==> src/rtl/counter_pkg.sv <==
// Shared types and constants for the counter sweep controller slice.
package counter_pkg;

  localparam int unsigned WIDTH_DEF   = 4;
  localparam int unsigned DWELL_W_DEF = 8;
  localparam int unsigned SWEEP_W_DEF = 8;

  localparam logic DIR_UP   = 1'b1;
  localparam logic DIR_DOWN = 1'b0;

  typedef enum logic [2:0] {
    ST_IDLE,
    ST_RUN_UP,
    ST_DWELL_HI,
    ST_RUN_DOWN,
    ST_DWELL_LO,
    ST_DONE
  } sweep_state_t;

endpackage

==> src/rtl/sweep_updown_counter.sv <==
// Loadable up/down counter datapath; load takes priority over count enable.
module sweep_updown_counter
  import counter_pkg::*;
#(
  parameter int unsigned WIDTH = WIDTH_DEF
) (
  input  logic             clk,
  input  logic             reset,
  input  logic             load,
  input  logic [WIDTH-1:0] load_val,
  input  logic             en,
  input  logic             up_down,
  output logic [WIDTH-1:0] count
);

  always_ff @(posedge clk) begin
    if (reset) begin
      count <= '0;
    end else if (load) begin
      count <= load_val;
    end else if (en) begin
      count <= (up_down == DIR_UP) ? count + 1'b1 : count - 1'b1;
    end
  end

endmodule

==> src/rtl/counter_sweep_ctrl.sv <==
// Triangular lo->hi->lo sweep sequencer with end-point dwell, tick pacing and sweep count.
module counter_sweep_ctrl
  import counter_pkg::*;
#(
  parameter int unsigned WIDTH   = WIDTH_DEF,
  parameter int unsigned DWELL_W = DWELL_W_DEF,
  parameter int unsigned SWEEP_W = SWEEP_W_DEF
) (
  input  logic               clk,
  input  logic               reset,
  input  logic               start,
  input  logic               stop,
  input  logic               tick,
  input  logic [WIDTH-1:0]   lo_bound,
  input  logic [WIDTH-1:0]   hi_bound,
  input  logic [DWELL_W-1:0] dwell_cycles,
  input  logic [SWEEP_W-1:0] num_sweeps,
  output logic [WIDTH-1:0]   count,
  output logic               dir,
  output logic               busy,
  output logic               at_limit,
  output logic               sweep_done,
  output logic               done,
  output logic               cfg_err
);

  sweep_state_t state_q, state_d;

  logic [WIDTH-1:0]   lo_q, hi_q;
  logic [DWELL_W-1:0] dwell_q, dwell_cnt_q;
  logic [SWEEP_W-1:0] num_q, sweep_cnt_q, sweep_inc;
  logic               dir_q, sweep_done_q, cfg_err_q;

  logic             idle_start, accept, reject;
  logic             at_lo, at_hi, step_en, dwell_exp, last_sweep;
  logic [WIDTH-1:0] count_inc, count_dec;

  sweep_updown_counter #(
    .WIDTH(WIDTH)
  ) u_counter (
    .clk     (clk),
    .reset   (reset),
    .load    (accept),
    .load_val(lo_bound),
    .en      (step_en),
    .up_down (state_q == ST_RUN_UP),
    .count   (count)
  );

  assign idle_start = (state_q == ST_IDLE) && start && !stop;
  assign accept     = idle_start && (lo_bound < hi_bound);
  assign reject     = idle_start && !(lo_bound < hi_bound);

  assign at_lo     = (count == lo_q);
  assign at_hi     = (count == hi_q);
  assign count_inc = count + 1'b1;
  assign count_dec = count - 1'b1;

  // Steps are never issued at a limit, so the counter cannot wrap.
  assign step_en = tick && !stop &&
                   (((state_q == ST_RUN_UP) && !at_hi) ||
                    ((state_q == ST_RUN_DOWN) && !at_lo));

  assign dwell_exp  = (dwell_cnt_q == '0);
  assign sweep_inc  = (sweep_cnt_q == '1) ? sweep_cnt_q : sweep_cnt_q + 1'b1;
  assign last_sweep = (num_q != '0) && (sweep_inc == num_q);

  always_comb begin
    state_d = state_q;
    if (stop && (state_q != ST_IDLE)) begin
      state_d = ST_IDLE;
    end else begin
      case (state_q)
        ST_IDLE:     if (accept) state_d = ST_RUN_UP;
        ST_RUN_UP:   if (step_en && (count_inc == hi_q)) state_d = ST_DWELL_HI;
        ST_DWELL_HI: if (dwell_exp) state_d = ST_RUN_DOWN;
        ST_RUN_DOWN: if (step_en && (count_dec == lo_q)) state_d = ST_DWELL_LO;
        ST_DWELL_LO: if (dwell_exp) state_d = last_sweep ? ST_DONE : ST_RUN_UP;
        ST_DONE:     state_d = ST_IDLE;
        default:     state_d = ST_IDLE;
      endcase
    end
  end

  always_ff @(posedge clk) begin
    if (reset) begin
      state_q      <= ST_IDLE;
      lo_q         <= '0;
      hi_q         <= '0;
      dwell_q      <= '0;
      num_q        <= '0;
      dwell_cnt_q  <= '0;
      sweep_cnt_q  <= '0;
      dir_q        <= DIR_UP;
      sweep_done_q <= 1'b0;
      cfg_err_q    <= 1'b0;
    end else begin
      state_q      <= state_d;
      sweep_done_q <= 1'b0;
      cfg_err_q    <= reject;

      if (accept) begin
        lo_q        <= lo_bound;
        hi_q        <= hi_bound;
        dwell_q     <= dwell_cycles;
        num_q       <= num_sweeps;
        sweep_cnt_q <= '0;
        dir_q       <= DIR_UP;
      end

      // Dwell counter reloads on entry so each limit lasts dwell_q+1 cycles.
      if ((state_d != state_q) &&
          ((state_d == ST_DWELL_HI) || (state_d == ST_DWELL_LO))) begin
        dwell_cnt_q <= dwell_q;
      end else if (((state_q == ST_DWELL_HI) || (state_q == ST_DWELL_LO)) && !dwell_exp) begin
        dwell_cnt_q <= dwell_cnt_q - 1'b1;
      end

      if ((state_q == ST_DWELL_HI) && (state_d == ST_RUN_DOWN)) begin
        dir_q <= DIR_DOWN;
      end

      if ((state_q == ST_DWELL_LO) && (state_d != ST_DWELL_LO) && (state_d != ST_IDLE)) begin
        sweep_done_q <= 1'b1;
        sweep_cnt_q  <= sweep_inc;
        if (state_d == ST_RUN_UP) dir_q <= DIR_UP;
      end
    end
  end

  assign dir        = dir_q;
  assign busy       = (state_q != ST_IDLE);
  assign at_limit   = busy && (at_lo || at_hi);
  assign sweep_done = sweep_done_q;
  assign done       = (state_q == ST_DONE);
  assign cfg_err    = cfg_err_q;

endmodule
==> config.mk <==
export PLATFORM = ihp-sg13g2
export DESIGN_NAME = counter_sweep_ctrl
export DESIGN_NICKNAME = d
export VERILOG_FILES = /design/src/rtl/counter_pkg.sv /design/src/rtl/sweep_updown_counter.sv /design/src/rtl/counter_sweep_ctrl.sv
export SDC_FILE = /design/constraint.sdc
export NUM_CORES = 1
export LEC_CHECK = 0
export ABC_AREA = 1
export BUFFER_PORTS_ARGS = -buffer_cell sg13g2_buf_1
export CORE_MARGIN = 25
export CORE_UTILIZATION = 55
export CTS_BUF_LIST = sg13g2_buf_2
export CTS_CLUSTER_DIAMETER = 60
export DETAILED_ROUTE_END_ITERATION = 6
export GPL_TIMING_DRIVEN = 0
export MAX_ROUTING_LAYER = Metal4
export PLACE_DENSITY = 0.8
export SYNTH_ARGS = -nofsm -noshare
export SYNTH_HDL_FRONTEND = slang
export SYNTH_SLANG_ARGS = --single-unit
==> constraint.sdc <==
create_clock -name clk -period 2.31 [get_ports clk]
set_clock_uncertainty 0.2 [all_clocks]
set_input_delay 0.462 -clock clk [delete_from_list [all_inputs] [get_ports clk]]
set_output_delay 0.462 -clock clk [all_outputs]
set_load 0.01 [all_outputs]
Word level (Yosys, flattened, before mapping)
Index checks and enable logic that the tools add are counted.
Widths: inputs -> output; s select.
- eq/ne operators: 17
- order comparisons: 1
- reduce and logical (&&, ||, !) cells: 35
- add/sub/neg operators: 4
- muxes and demuxes: 21
- operators with widths (kind ; count):
    $mux 8 ; 5
    $mux 3 ; 7
    $logic_and 1x1->1 ; 18
    $eq 4x4->1 ; 4
    $pmux 3 s5 ; 1
    $eq 3x2->1 const B ; 4
    $mux 4 ; 3
    $eq 3x3->1 const B ; 3
    $add 8x1->8 const B ; 1
    $eq 8x8->1 ; 1
    $eq 8x8->1 const B ; 1
    $logic_not 8->1 ; 1
    $reduce_bool 8->1 ; 1
    $sub 8x1->8 const B ; 1
    $eq 3x1->1 const B ; 2
    $reduce_bool 2->1 ; 3
    $reduce_bool 3->1 ; 2
    $logic_not 1->1 ; 5
    $mux 1 ; 5
    $add 4x1->4 const B ; 1
    $logic_or 1x1->1 ; 4
    $lt 4x4->1 ; 1
    $sub 4x1->4 const B ; 1
    $logic_not 3->1 ; 1
    2 further kinds ; 2
- logic and storage cells: 89
- output and inout bits: 10
- flip-flop bits (word level): 50

Depth between registers and ports, before layout
Gate-level depths: netlist of the first run.
- word-level depth: 14
- mapped depth: 22
- gate-level depth less buffers: 21

By module
From an unflattened synthesis of the first run, not the netlist that was laid out.
- cell total of the unflattened synthesis: 399
- area total of the unflattened synthesis: 5490.1 sq um
- modules (own cells, without submodules) (module ; area each (sq um) ; times used ; sequential area each (sq um) ; cells an instance):
    counter_sweep_ctrl ; 4989.5 ; 1 ; 2253.5 ; 363
    sweep_updown_counter ; 500.6 ; 1 ; 196.0 ; 36

Worst setup path before layout of the first run
OpenSTA, ideal clock, no wires.
- kind: input to register
- start point: input lo_bound[3]
- end point: register dwell_cnt_q[7]
- cell stages on the path: 18
- arrival time: 1857 ps
- slack: 129 ps
- required time: 1985 ps
- setup time: 125 ps
- buffers on the path: 2
- cells stage by stage: inv_1 > nand2_1 > nor2b_1 > nand4_1 > and2_1 > nand2_1 > buf_2 > inv_1 > nor2_1 > nand3_1 > nand2_2 > nand2_1 > nor2_1 > nand2_2 > nand2_2 > buf_8 > nand3_1 > a21oi_2
- longest elaborated chain between the ends: 9
- RTL lines (what ; RTL line ; RTL):
    start: declaration ; counter_sweep_ctrl.sv:14 ; input logic [WIDTH-1:0] lo_bound,
    $lt 4x4->1 * ; counter_sweep_ctrl.sv:51 ; assign accept = idle_start && (lo_bound < hi_bound);
    $logic_and 1x1->1 * ; counter_sweep_ctrl.sv:51 ;
    $mux 3 * ; counter_sweep_ctrl.sv:74 ; ST_IDLE: if (accept) state_d = ST_RUN_UP;
    $pmux 3 s5 * ; counter_sweep_ctrl.sv:73 ; case (state_q)
    $mux 3 * ; counter_sweep_ctrl.sv:70 ; if (stop && (state_q != ST_IDLE)) begin
    $eq 3x2->1 or $eq 3x3->1 (tied branches) ; counter_sweep_ctrl.sv:113 ; ((state_d == ST_DWELL_HI) || (state_d == ST_DWELL_LO))) begin
    $logic_or 1x1->1 ; counter_sweep_ctrl.sv:113 ;
    $logic_and 1x1->1 * ; counter_sweep_ctrl.sv:112 ; if ((state_d != state_q) &&
    $mux 8 or $reduce_bool 2->1 (tied branches) ; - ;
    end signal: assignment ; counter_sweep_ctrl.sv:114 ; dwell_cnt_q <= dwell_q;
    end signal: assignment ; counter_sweep_ctrl.sv:116 ; dwell_cnt_q <= dwell_cnt_q - 1'b1;
    end: declaration ; counter_sweep_ctrl.sv:30 ; logic [DWELL_W-1:0] dwell_q, dwell_cnt_q;
Every way passes the cells marked *; elsewhere a longest branch is shown, timed or not.
A chain may end at the register's enable or synchronous reset.

Final worst setup path of the first run
Ends and elaborated chain as after synthesis.

==> metrics.log, run 1 <==
[metrics] outcome: completed
[metrics] total of endpoints with negative setup slack in the final report: 0
[metrics] total CTS buffers: 9
[metrics] total design power: approximately 1.7 mW
[metrics] Worst Setup End Kind: flop
[metrics] H-tree Lvls: 3
[metrics] crit path time final: around 2.2 ns
[metrics] part of the power in registers: roughly 73%
[metrics] amount of wire on Metal3 after detailed routing: approximately 4200 µm
[metrics] total wire length: between 10,000 and 15,000 µm
[metrics] clock input transition at the sequential cells of the worst setup and hold paths: 0.08 ns
[metrics] total via count after detailed routing: 2,833
[metrics] layout overhead on the synthesized area: 19.8%
[metrics] maximum capacitance violations: 0
[metrics] Netlist cell types: 28
[metrics] Largest stage delay, worst path: ~0.12 ns
[metrics] number of synthesized register bits: 50
[metrics] Die W: between 100 and 150 µm
[metrics] number of cells in the design after placement: 493
[metrics] slew margin rel.: 85.4%
[metrics] clock latency reported for the late side of the worst-skew pair: about 0.26 ns
[metrics] Crit Path Category: in -> reg
[metrics] largest net degree at the start of global routing: 9
[metrics] final antenna diode count: 0
[metrics] vias per inst: between 5 and 6
[metrics] number of cells produced by synthesis: a little under 400
[metrics] slowest cell on the critical path: sg13g2_buf_4
[metrics] final std cells w/o fill: 524
[metrics] final routed wire length divided by cell count: approximately 21 µm
[metrics] initial core utilization: 56.2%
[metrics] logic gate share of total power: between 10% and 20%
[metrics] die footprint: about 22,000 µm²
[metrics] detailed placement HPWL: 8500 µm
[metrics] Crit path arrival time: around 2.1 ns
[metrics] highest clock rate: approximately 450 MHz
[metrics] CTS root buf: sg13g2_buf_2
[metrics] max-fanout violation count: 0
[metrics] Die Y: 150 µm
[metrics] global-route wire length before repair: ~17,000 µm
[metrics] # Taps: 0
[metrics] Worst Setup Start Kind: input port
[metrics] maximum root-to-sink buffer count: 2
[metrics] area share of the leading cell type in the synthesized netlist: approximately 45%
[metrics] placement row count: 26
[metrics] critical path, cell by cell: buf_1, inv_2, nand2_1, nor2b_1, nand4_1, and2_2, nand2_1, buf_4, inv_1, buf_4, nor2_1, nand3_1, nand2_2, buf_1, inv_1, a21oi_2, nand2_2, buf_8, buf_8, nand2_2, nand2_2, a21oi_2
[metrics] post-synthesis cell area: around 5500 µm²
[metrics] share of the clock period used by the worst path after layout: 95.2%
[metrics] worst endpoint required time: roughly 2.3 ns
[metrics] Switch Pwr: 0.311 mW
[metrics] Metal4 Routed Length: 848 µm
[metrics] Non-Filler Cell Area, Final: 6570 µm²
[metrics] DRC violations left: 0
[metrics] clock share of power: roughly 16%
[metrics] number of antenna violations at the first check in global routing: 0
[metrics] Post-Syn Area per Cell: roughly 14 µm²
[metrics] fraction of layout instances using a drive strength above 1: 11.8%
[metrics] slew of the pin with the lowest slew margin: 0.367 ns
[metrics] storage element area: around 2500 µm²
[metrics] setup total negative slack: 0 ns
[metrics] Post-Route Hold Slack: around 0.10 ns
[metrics] # IOs: 39
[metrics] total global routing overflow: 0
[metrics] drt first-iter violations: roughly 250
[metrics] leading post-synthesis cells by cell area: sg13g2_dfrbpq_1, sg13g2_nand2_1, sg13g2_a21oi_1, sg13g2_o21ai_1, sg13g2_nand3_1
[metrics] yosys warns: 1
[metrics] fill cell count: between 500 and 600
[metrics] total track usage: a little under a tenth
[metrics] footprint of the multi-input gates: 2720 µm²
[metrics] leakage power figure: around 230 nW
[metrics] clock sink total: 50
[metrics] internal power component: approximately 1.3 mW
[metrics] area after detailed placement: a little over 6000 µm²
[metrics] total iterations of the first detailed-routing run: 4
[metrics] antenna viol nets, final: 0
[metrics] port bufs: 38
[metrics] area of the core: a little under 10,000 µm²
[metrics] CTS tree: done
[metrics] routed length on Metal2: 5880 µm
[metrics] cell type contributing the most total cell area after synthesis: sg13g2_dfrbpq_1
[metrics] share of the yosys chip area belonging to registers: between 40% and 50%
[metrics] power density over the cells: between 200 and 300 nW/µm²
[metrics] number of nets in the final layout: 549
[metrics] Most Frequent Cell on Critical Path: sg13g2_nand2_2
[metrics] Max IR drop VDD: 3.29 mV
[metrics] Routability Congestion: ~0.58
[metrics] biggest fanout along the worst timing path: 8
[metrics] Worst Hold Class: reg -> reg
[metrics] final slew viol count: 0
[metrics] number of global-route vias before repair: around 2,700
[metrics] hold violation count in the final report: 0
[metrics] switching share of power: a little under a fifth
-- worst max-delay path, delay by kind of cell --
| family | cells | cell delay, ns |
|---|---|---|
| AO/OA/AOI/OAI | 2 | 0.14 |
| buffers and inverters | 9 | 0.72 |
| AND/OR/NAND/NOR | 11 | 0.82 |
-- flip-flops by register name, summed over array words and instances, names as in the netlist --
register / flops
sweep_done: 1
dwell_q: 8
dir: 1
cfg_err: 1
sweep_cnt_q: 8
lo_q: 4
state_q: 3
hi_q: 4
dwell_cnt_q: 8
num_q: 8
u_counter.count: 4
-- cell usage after synthesis --
cell type and count:
sg13g2_a21o_1 2, sg13g2_a21oi_1 37, sg13g2_a21oi_2 2, sg13g2_a22oi_1 9, sg13g2_and2_1 3, sg13g2_buf_1 8, sg13g2_buf_2 2, sg13g2_buf_4 1
sg13g2_buf_8 1, sg13g2_dfrbpq_1 50, sg13g2_inv_1 46, sg13g2_inv_2 1, sg13g2_nand2_1 59, sg13g2_nand2_2 19, sg13g2_nand2b_1 6, sg13g2_nand3_1 29
sg13g2_nand3b_1 2, sg13g2_nand4_1 6, sg13g2_nor2_1 29, sg13g2_nor2_2 1, sg13g2_nor2b_1 6, sg13g2_nor3_1 10, sg13g2_nor3_2 3, sg13g2_nor4_1 1
sg13g2_o21ai_1 37, sg13g2_tiehi 1, sg13g2_xnor2_1 17, sg13g2_xor2_1 6
-- layout make-up --
class	instances	share of cell area, %
clock inverters	6	0.497
inverters	47	3.95
clock buffers	9	1.24
repair buffers	66	8.17
tie cells	50	5.52
multi-input cells	284	41.4
plain buffers	12	1.91
flip-flops and latches	50	37.3
-- per-layer routing --
metal / vias up / track usage, % / share of wire [%]
Metal2: 1188 / 18.8 / 54
Metal5: - / - / 0
Metal3: 100 / 9.30 / 39
Metal4: 0 / 0.0419 / 7.7
Metal1: 1545 / - / -
-- power by group through the flow --
stage                     registers [mW]  clock network (mW)  logic (mW)
after global routing                1.21               0.319       0.201
after detailed placement            1.23                   0       0.164
after floorplan                     1.23                   0       0.112
after CTS                           1.21               0.283       0.166
final                               1.21               0.272       0.178
after global placement              1.23                   0       0.154
-- cell families after synthesis --
kind of cell | share of synthesized area (%)
simple gates | 27.3
compound gates | 15.0
buf+inv | 6.78
flops | 44.7
xor+xnor | 6.09
other cells | 0.132
-- per-stage QoR --
stage / util (%) / setup slack (ns)
2_1_floorplan: - / 0.129
3_3_place_gp: 62.6 / -0.248
3_5_place_dp: 63.5 / -0.582
4_1_cts: 65.4 / 0.0158
5_1_grt: 67.3 / -0.0383
6_report: 67.3 / 0.111
-- final timing paths --
path                   from             end  slack, ns  cells past startpoint
max             lo_bound[3]  dwell_cnt_q[7]       0.11                     22
min              dwell_q[2]      dwell_q[2]       0.10                      2
max reg2reg  sweep_cnt_q[0]  dwell_cnt_q[1]       0.13                     22
min reg2reg      dwell_q[2]      dwell_q[2]       0.10                      2
-- timing repair --
action / in CTS / in global routing
endpoints found under the setup margin: 8 / 16
setup buffers: 8 / 8
resized for setup: 6 / 26
hold buffers: 0 / 0
pin swaps: 6 / 11
-- placed cells by master (no fill, tap or decap), drive strengths merged --
master	instances
dfrbpq	50
nor3	13
a22oi	9
xor2	6
nor4	1
tiehi	50
a21oi	39
inv	53
o21ai	37
nand3b	2
nand3	29
buf	87
xnor2	17
nand2	78
and2	3
a21o	2
nand4	6
nand2b	6
nor2b	6
nor2	30
Power figures use the tool's default switching activity.
==> inputs of run 2 (changes only) <==
--- a/config.mk
+++ b/config.mk
@@ -6,7 +6,7 @@
 export NUM_CORES = 1
 export LEC_CHECK = 0
 export ABC_AREA = 1
-export BUFFER_PORTS_ARGS = -buffer_cell sg13g2_buf_1
+export BUFFER_PORTS_ARGS = -buffer_cell sg13g2_buf_2
 export CORE_MARGIN = 25
 export CORE_UTILIZATION = 55
 export CTS_BUF_LIST = sg13g2_buf_2
==> run 2 against run 1 <==
Against the previous run:
- global-route usage up 0.20 points
- fmax down 2.0%
- cell count down 0.57%
- final area up 0.39%
- critical path type unchanged
- highest routed layer unchanged
- wire length down 1.9%
- sequential power about the same
- largest cell class unchanged
- critical endpoint unchanged
- largest power group unchanged
==> metrics.log, run 2 (same netlist as run 1, synthesis figures left out) <==
[metrics] total design power: 1.66 mW (+0.38%)
[metrics] most common library cell in the layout ignoring fill and taps: sg13g2_nand2_1
[metrics] slew of the pin with the lowest slew margin: 0.344 ns (-0.0228 ns)
[metrics] die footprint: 22,500 µm² (unchanged)
[metrics] worst reg2reg setup slack: 0.15 ns (+0.02 ns)
[metrics] total iterations of the first detailed-routing run: 4 (unchanged)
[metrics] Routability Congestion: 0.581 (about the same)
[metrics] total of endpoints with negative setup slack in the final report: 0 (unchanged)
[metrics] final antenna diode count: 0 (unchanged)
[metrics] Largest stage delay, worst path: 0.13 ns (about the same)
[metrics] H-tree Lvls: 3 (unchanged)
[metrics] fraction of layout instances using a drive strength above 1: 19.4% (+7.6 points)
[metrics] Worst Setup Start Kind: input port
[metrics] clock share of power: 16.5% (about the same)
[metrics] switching share of power: 18.8% (+0.044 points)
[metrics] total track usage: 9.56% (+0.20 points)
[metrics] total wire length: 10,800 µm (-1.9%)
[metrics] global-route wire length before repair: 17,200 µm (+2.8%)
[metrics] number of nets in the final layout: 546 (-0.55%)
[metrics] hold violation count in the final report: 0 (unchanged)
[metrics] drt first-iter violations: 235 (-4.1%)
[metrics] final routed wire length divided by cell count: 20.6 µm (-1.3%)
[metrics] layout overhead on the synthesized area: 20.3%
[metrics] max-fanout violation count: 0 (unchanged)
[metrics] maximum capacitance violations: 0 (unchanged)
[metrics] power density over the cells: 252 nW/µm² (about the same)
[metrics] detailed placement HPWL: 8520 µm (+0.12%)
[metrics] # Taps: 0 (unchanged)
[metrics] Max IR drop VDD: 3.96 mV (+20%)
[metrics] Die W: 150 µm (unchanged)
[metrics] Crit path arrival time: 2.18 ns (+0.04 ns)
[metrics] part of the power in registers: 72.6% (-0.3 points)
[metrics] # IOs: 39 (unchanged)
[metrics] clock sink total: 50 (unchanged)
[metrics] largest net degree at the start of global routing: 9 (unchanged)
[metrics] Switch Pwr: 0.312 mW (+0.61%)
[metrics] critical path, cell by cell: buf_2, inv_1, nand2_1, nor2b_1, nand4_1, and2_2, nand2_1, buf_4, inv_1, buf_4, nor2_1, nand3_1, nand2_2, nand2_1, nor2_1, nand2_2, nand2_2, buf_8, buf_8, nand3_1, a21oi_2
[metrics] count of hold buffers inserted by post-cts repair: 0 (unchanged)
[metrics] number of global-route vias before repair: 2,806 (+2.9%)
[metrics] placement row count: 26 (unchanged)
[metrics] CTS tree: done
[metrics] initial core utilization: 56.2% (unchanged)
[metrics] leakage power figure: 225 nW (-1.2%)
[metrics] Worst Setup End Kind: flop
[metrics] maximum root-to-sink buffer count: 2 (unchanged)
[metrics] crit path time final: 2.24 ns (+0.0437 ns)
[metrics] slew margin rel.: 86.3% (+0.91 points)
[metrics] Die Y: 150 µm (unchanged)
[metrics] Worst Hold Class: reg -> reg
[metrics] RSZ-0062 raised after global routing: false
[metrics] slowest cell on the critical path: sg13g2_and2_2
[metrics] number of antenna violations at the first check in global routing: 0 (unchanged)
[metrics] CTS root buf: sg13g2_buf_2
[metrics] clock input transition at the sequential cells of the worst setup and hold paths: 0.08 ns (about the same)
[metrics] most frequent cells in the layout: sg13g2_nand2_1, sg13g2_buf_2, sg13g2_inv_1, sg13g2_tiehi, sg13g2_dfrbpq_1
[metrics] antenna viol nets, final: 0 (unchanged)
[metrics] logic gate share of total power: 10.9% (+0.2 points)
[metrics] biggest fanout along the worst timing path: 8 (unchanged)
[metrics] DRC violations left: 0 (unchanged)
[metrics] worst endpoint required time: 2.25 ns (about the same)
[metrics] highest clock rate: 446 MHz (-2.0%)
[metrics] port bufs: 38 (unchanged)
[metrics] number of cells in the design after placement: 493 (unchanged)
[metrics] total via count after detailed routing: 2,874 (+1.4%)
[metrics] clock latency reported for the late side of the worst-skew pair: 0.26 ns (about the same)
[metrics] share of the clock period used by the worst path after layout: 97.1% (+1.9 points)
[metrics] area of the core: 9770 µm² (unchanged)
[metrics] vias per inst: 5.52 (+2.0%)
[metrics] total CTS buffers: 9 (unchanged)
[metrics] total global routing overflow: 0 (unchanged)
[metrics] outcome: completed
[metrics] final std cells w/o fill: 521 (-0.57%)
[metrics] final slew viol count: 0 (unchanged)
[metrics] internal power component: 1.35 mW (+0.32%)
[metrics] Crit Path Category: in -> reg
==> run 2: metrics by stage <==
step	setup slack, ns	TNS [ns]	util [%]	area, µm²	hold WS [ns]
CTS	0.00766	0	66.3	6470	0.111
floorplan	0.129	0	-	5840	0.0675
global route	0.00956	0	67.5	6600	0.125
detailed placement	-0.577	-5.02	64.2	6270	0.0882
finish	0.0675	0	67.5	6600	0.105
global placement	-0.228	-2.00	63.3	6180	0.0795
==> run 2: power groups by stage <==
stage | Combinational (mW) | Clock (mW) | Sequential (mW)
6_report | 0.182 | 0.275 | 1.21
5_1_grt | 0.205 | 0.325 | 1.20
4_1_cts | 0.174 | 0.286 | 1.21
3_5_place_dp | 0.171 | 0 | 1.23
3_3_place_gp | 0.161 | 0 | 1.23
2_1_floorplan | 0.112 | 0 | 1.23
==> run 2: final cells by class <==
| cell class | count | area, µm² |
|---|---|---|
| Fill cell | 511 | 3170 |
| Multi-Input combinational cell | 284 | 2720 |
| Sequential cell | 50 | 2450 |
| Timing Repair Buffer | 63 | 568 |
| Tie cell | 50 | 363 |
| Inverter | 47 | 258 |
| Buffer | 12 | 120 |
| Clock buffer | 9 | 81.6 |
| Clock inverter | 6 | 32.7 |
==> run 2: path summary, 6_finish.rpt <==
| check | start | to | cells past startpoint |
|---|---|---|---|
| min reg2reg | dwell_q[2] | dwell_q[2] | 2 |
| max | lo_bound[3] | dwell_cnt_q[7] | 21 |
| max reg2reg | sweep_cnt_q[1] | dwell_cnt_q[7] | 22 |
| min | dwell_q[2] | dwell_q[2] | 2 |
==> run 2: repair_timing <==
item,in CTS,in global routing
resized for setup,11,16
pin swaps,6,8
endpoints found under the setup margin,9,18
setup buffers,6,7
==> run 2: per-layer routing <==
layer   up-vias  GRT usage [%]  wire length (µm)
Metal5        -              -                 0
Metal4        0         0.0837               639
Metal3       99           9.39              4290
Metal2     1237           19.3              5820
Metal1     1538              -                 -
==> run 2: critical path, delay by kind of cell <==
| kind | cells | cell delay [ns] |
|---|---|---|
| compound gates | 1 | 0.08 |
| buf+inv | 7 | 0.55 |
| simple gates | 13 | 1.07 |
==> inputs of run 3 (changes only) <==
--- a/config.mk
+++ b/config.mk
@@ -7,13 +7,12 @@
 export LEC_CHECK = 0
 export ABC_AREA = 1
 export BUFFER_PORTS_ARGS = -buffer_cell sg13g2_buf_2
-export CORE_MARGIN = 25
+export CORE_MARGIN = 35
 export CORE_UTILIZATION = 55
 export CTS_BUF_LIST = sg13g2_buf_2
 export CTS_CLUSTER_DIAMETER = 60
 export DETAILED_ROUTE_END_ITERATION = 6
 export GPL_TIMING_DRIVEN = 0
-export MAX_ROUTING_LAYER = Metal4
 export PLACE_DENSITY = 0.8
 export SYNTH_ARGS = -nofsm -noshare
 export SYNTH_HDL_FRONTEND = slang
==> run 3 against run 2 <==
Against the previous run:
- non-clock buffer count grew 4
- cell count is 0.77% higher
- setup slack better by 0.053 ns
- global-route usage is 4.3 points lower
- final area increased by 1.0%
- count of clock-buffer cells in the layout unchanged
- combinational power hardly changed
- sequential share of layout area is 0.38 points lower
- sequential power about the same
- critical path type unchanged
- highest routed layer is now Metal5
==> metrics.log, run 3 (same netlist as run 1, synthesis figures left out) <==
[metrics] total CTS buffers: 9 (unchanged)
[metrics] maximum capacitance violations: 0 (unchanged)
[metrics] global routing usage on Metal3: 8.27% (-1.1 points)
[metrics] launching instance or port of the critical path: lo_bound[3]
[metrics] total design power: 1.67 mW (+0.22%)
[metrics] R2R cell count: 22 (unchanged)
[metrics] post-route setup slack: 0.120 ns (+0.0525 ns)
[metrics] slowest cell on the critical path: sg13g2_buf_2
[metrics] part of the power in registers: 72.4% (-0.2 points)
[metrics] worst reg2reg setup slack: 0.13 ns (-0.02 ns)
[metrics] Largest stage delay, worst path: 0.12 ns (about the same)
[metrics] crit path time final: 2.19 ns (-0.0525 ns)
[metrics] fraction of layout instances using a drive strength above 1: 20.0% (+0.61 points)
[metrics] total of endpoints with negative setup slack in the final report: 0 (unchanged)
[metrics] Die W: 170 µm (+13%)
[metrics] final routed wire length divided by cell count: 22.1 µm (+6.9%)
[metrics] worst endpoint required time: 2.26 ns (about the same)
[metrics] slew margin rel.: 86.0% (-0.25 points)
[metrics] max-fanout violation count: 0 (unchanged)
[metrics] total track usage: 5.28% (-4.3 points)
[metrics] count of hold buffers inserted by post-cts repair: 0 (unchanged)
[metrics] storage element area: 2450 µm² (unchanged)
[metrics] Crit Path Category: in -> reg
[metrics] vias per inst: 5.44 (-1.3%)
[metrics] # IOs: 39 (unchanged)
[metrics] die footprint: 28,800 µm² (+28%)
[metrics] number of nets in the final layout: 550 (+0.73%)
[metrics] critical path, cell by cell: buf_2, inv_1, nand2_1, nor2b_1, nand4_1, and2_1, nand2_1, buf_4, inv_1, buf_2, nor2_1, nand3_1, nand2_2, nand2_1, nor2_1, nand2_2, nand2_2, buf_8, buf_8, nand3_1, a21oi_2
[metrics] Max IR drop VDD: 3.74 mV (-5.7%)
[metrics] total global routing overflow: 0 (unchanged)
[metrics] number of antenna violations at the first check in global routing: 0 (unchanged)
[metrics] global-route wire length before repair: 17,400 µm (+1.3%)
[metrics] total wire length: 11,600 µm (+7.7%)
[metrics] internal power component: 1.35 mW (about the same)
[metrics] setup total negative slack: 0 ns (unchanged)
[metrics] CTS tree: done
[metrics] final antenna diode count: 0 (unchanged)
[metrics] total via count after detailed routing: 2,858 (-0.56%)
[metrics] critical path depth in cells: 21 (unchanged)
[metrics] Worst Setup End Kind: flop
[metrics] Post-Route Hold Slack: 0.105 ns (+0.000269 ns)
[metrics] leakage power figure: 204 nW (-9.3%)
[metrics] most frequent cells in the layout: sg13g2_inv_1, sg13g2_buf_2, sg13g2_tiehi, sg13g2_nand2_1, sg13g2_dfrbpq_1
[metrics] share of the clock period used by the worst path after layout: 94.8% (-2.3 points)
[metrics] Metal4 Track Usage GR: 0.138% (+0.054 points)
[metrics] Cells on Worst Hold Path: 2 (unchanged)
[metrics] footprint of the multi-input gates: 2740 µm² (+0.67%)
[metrics] Worst Hold Class: reg -> reg
[metrics] logic gate share of total power: 10.9% (about the same)
[metrics] number of global-route vias before repair: 2,781 (-0.89%)
[metrics] Routability Congestion: 0.518 (-11%)
[metrics] worst slack, placed: -0.499 ns (+0.0784 ns)
[metrics] H-tree Lvls: 3 (unchanged)
[metrics] slew of the pin with the lowest slew margin: 0.350 ns (+0.00627 ns)
[metrics] initial core utilization: 58.4% (+2.2 points)
[metrics] utilization after layout: 71.0% (+3.4 points)
[metrics] Switch Pwr: 0.317 mW (+1.5%)
[metrics] antenna viol nets, final: 0 (unchanged)
[metrics] outcome: completed
[metrics] # Taps: 0 (unchanged)
[metrics] hold violation count in the final report: 0 (unchanged)
[metrics] dominant delay contributor by cell family on the critical path: simple AND/OR/NAND/NOR gates
[metrics] Crit path arrival time: 2.14 ns (-0.04 ns)
[metrics] largest net degree at the start of global routing: 9 (unchanged)
[metrics] Hold Startpoint: dwell_q[4]
[metrics] layout overhead on the synthesized area: 21.5%
[metrics] clock input transition at the sequential cells of the worst setup and hold paths: 0.08 ns (about the same)
[metrics] area of the core: 9390 µm² (-3.8%)
[metrics] total iterations of the first detailed-routing run: 4 (unchanged)
[metrics] drt first-iter violations: 193 (-18%)
[metrics] fill cell count: 459 (-10%)
[metrics] highest clock rate: 457 MHz (+2.4%)
[metrics] detailed placement HPWL: 8980 µm (+5.5%)
[metrics] clock sink total: 50 (unchanged)
[metrics] DRC violations left: 0 (unchanged)
[metrics] placement row count: 25 (-3.8%)
[metrics] Die Y: 170 µm (+13%)
[metrics] most utilized layer in the global route result: Metal2
[metrics] startpoint of the most critical register-to-register path: sweep_cnt_q[0]
[metrics] grt Metal2 use: 13.2% (-6.0 points)
[metrics] final slew viol count: 0 (unchanged)
[metrics] total buffers and inverters traversed by the critical path: 7 (unchanged)
[metrics] clock share of power: 16.7% (+0.2 points)
[metrics] power density over the cells: 250 nW/µm² (-0.81%)
[metrics] port bufs: 38 (unchanged)
[metrics] Worst Setup Start Kind: input port
[metrics] CTS root buf: sg13g2_buf_2
[metrics] biggest fanout along the worst timing path: 8 (unchanged)
[metrics] clock latency reported for the late side of the worst-skew pair: 0.26 ns (about the same)
[metrics] maximum root-to-sink buffer count: 2 (unchanged)
[metrics] switching share of power: 19.0% (+0.24 points)
[run 3: cell count changes in the layout (fill, tap and decap cells not counted), sizes merged]
cell,previous run,this run
buf,84,88
[run 3: cell type report]
class | count | share of cell area (%)
multi-input cells | 284 | 41.1
flip-flops and latches | 50 | 36.8
repair buffers | 67 | 9.28
tie cells | 50 | 5.45
inverters | 47 | 3.87
plain buffers | 12 | 1.80
clock buffers | 9 | 1.23
clock inverters | 6 | 0.490
[run 3: path summary, 6_finish.rpt]
kind	end
worst min register to register	dwell_q[4]
worst max register to register	dwell_cnt_q[0]
worst min-delay path	dwell_q[4]
worst max-delay path	dwell_cnt_q[7]
[run 3: through the flow]
stage               instance area (µm²)  cells
detailed placement                 6270    493
floorplan                          5840    443
CTS                                6460    517
global placement                   6180    481
global route                       6660    525
finish                             6660    525
[run 3: power groups by stage]
stage	sequential [mW]	combinational (mW)	clock [mW]
global route	1.21	0.202	0.323
detailed placement	1.23	0.171	0
finish	1.21	0.182	0.278
floorplan	1.23	0.112	0
CTS	1.21	0.172	0.291
global placement	1.23	0.161	0
[run 3: routing by layer]
| metal | vias to the layer above | wire length, µm |
|---|---|---|
| Metal3 | 63 | 4780 |
| Metal5 | - | 52 |
| Metal1 | 1544 | - |
| Metal4 | 7 | 528 |
| Metal2 | 1244 | 6220 |
[run 3: what timing repair did]
item                                   in CTS  in global routing
gates resized for setup                     4                 31
pin swaps                                   5                 15
setup buffers                               9                  8
endpoints found under the hold margin       0                  0
setup endpoints to repair                   8                 17
[run 3: worst min-delay path, stage by stage (launching register included)]
cell and delay (ns):
sg13g2_dfrbpq_1 0.18, sg13g2_inv_1 0.04, sg13g2_a21oi_1 0.05
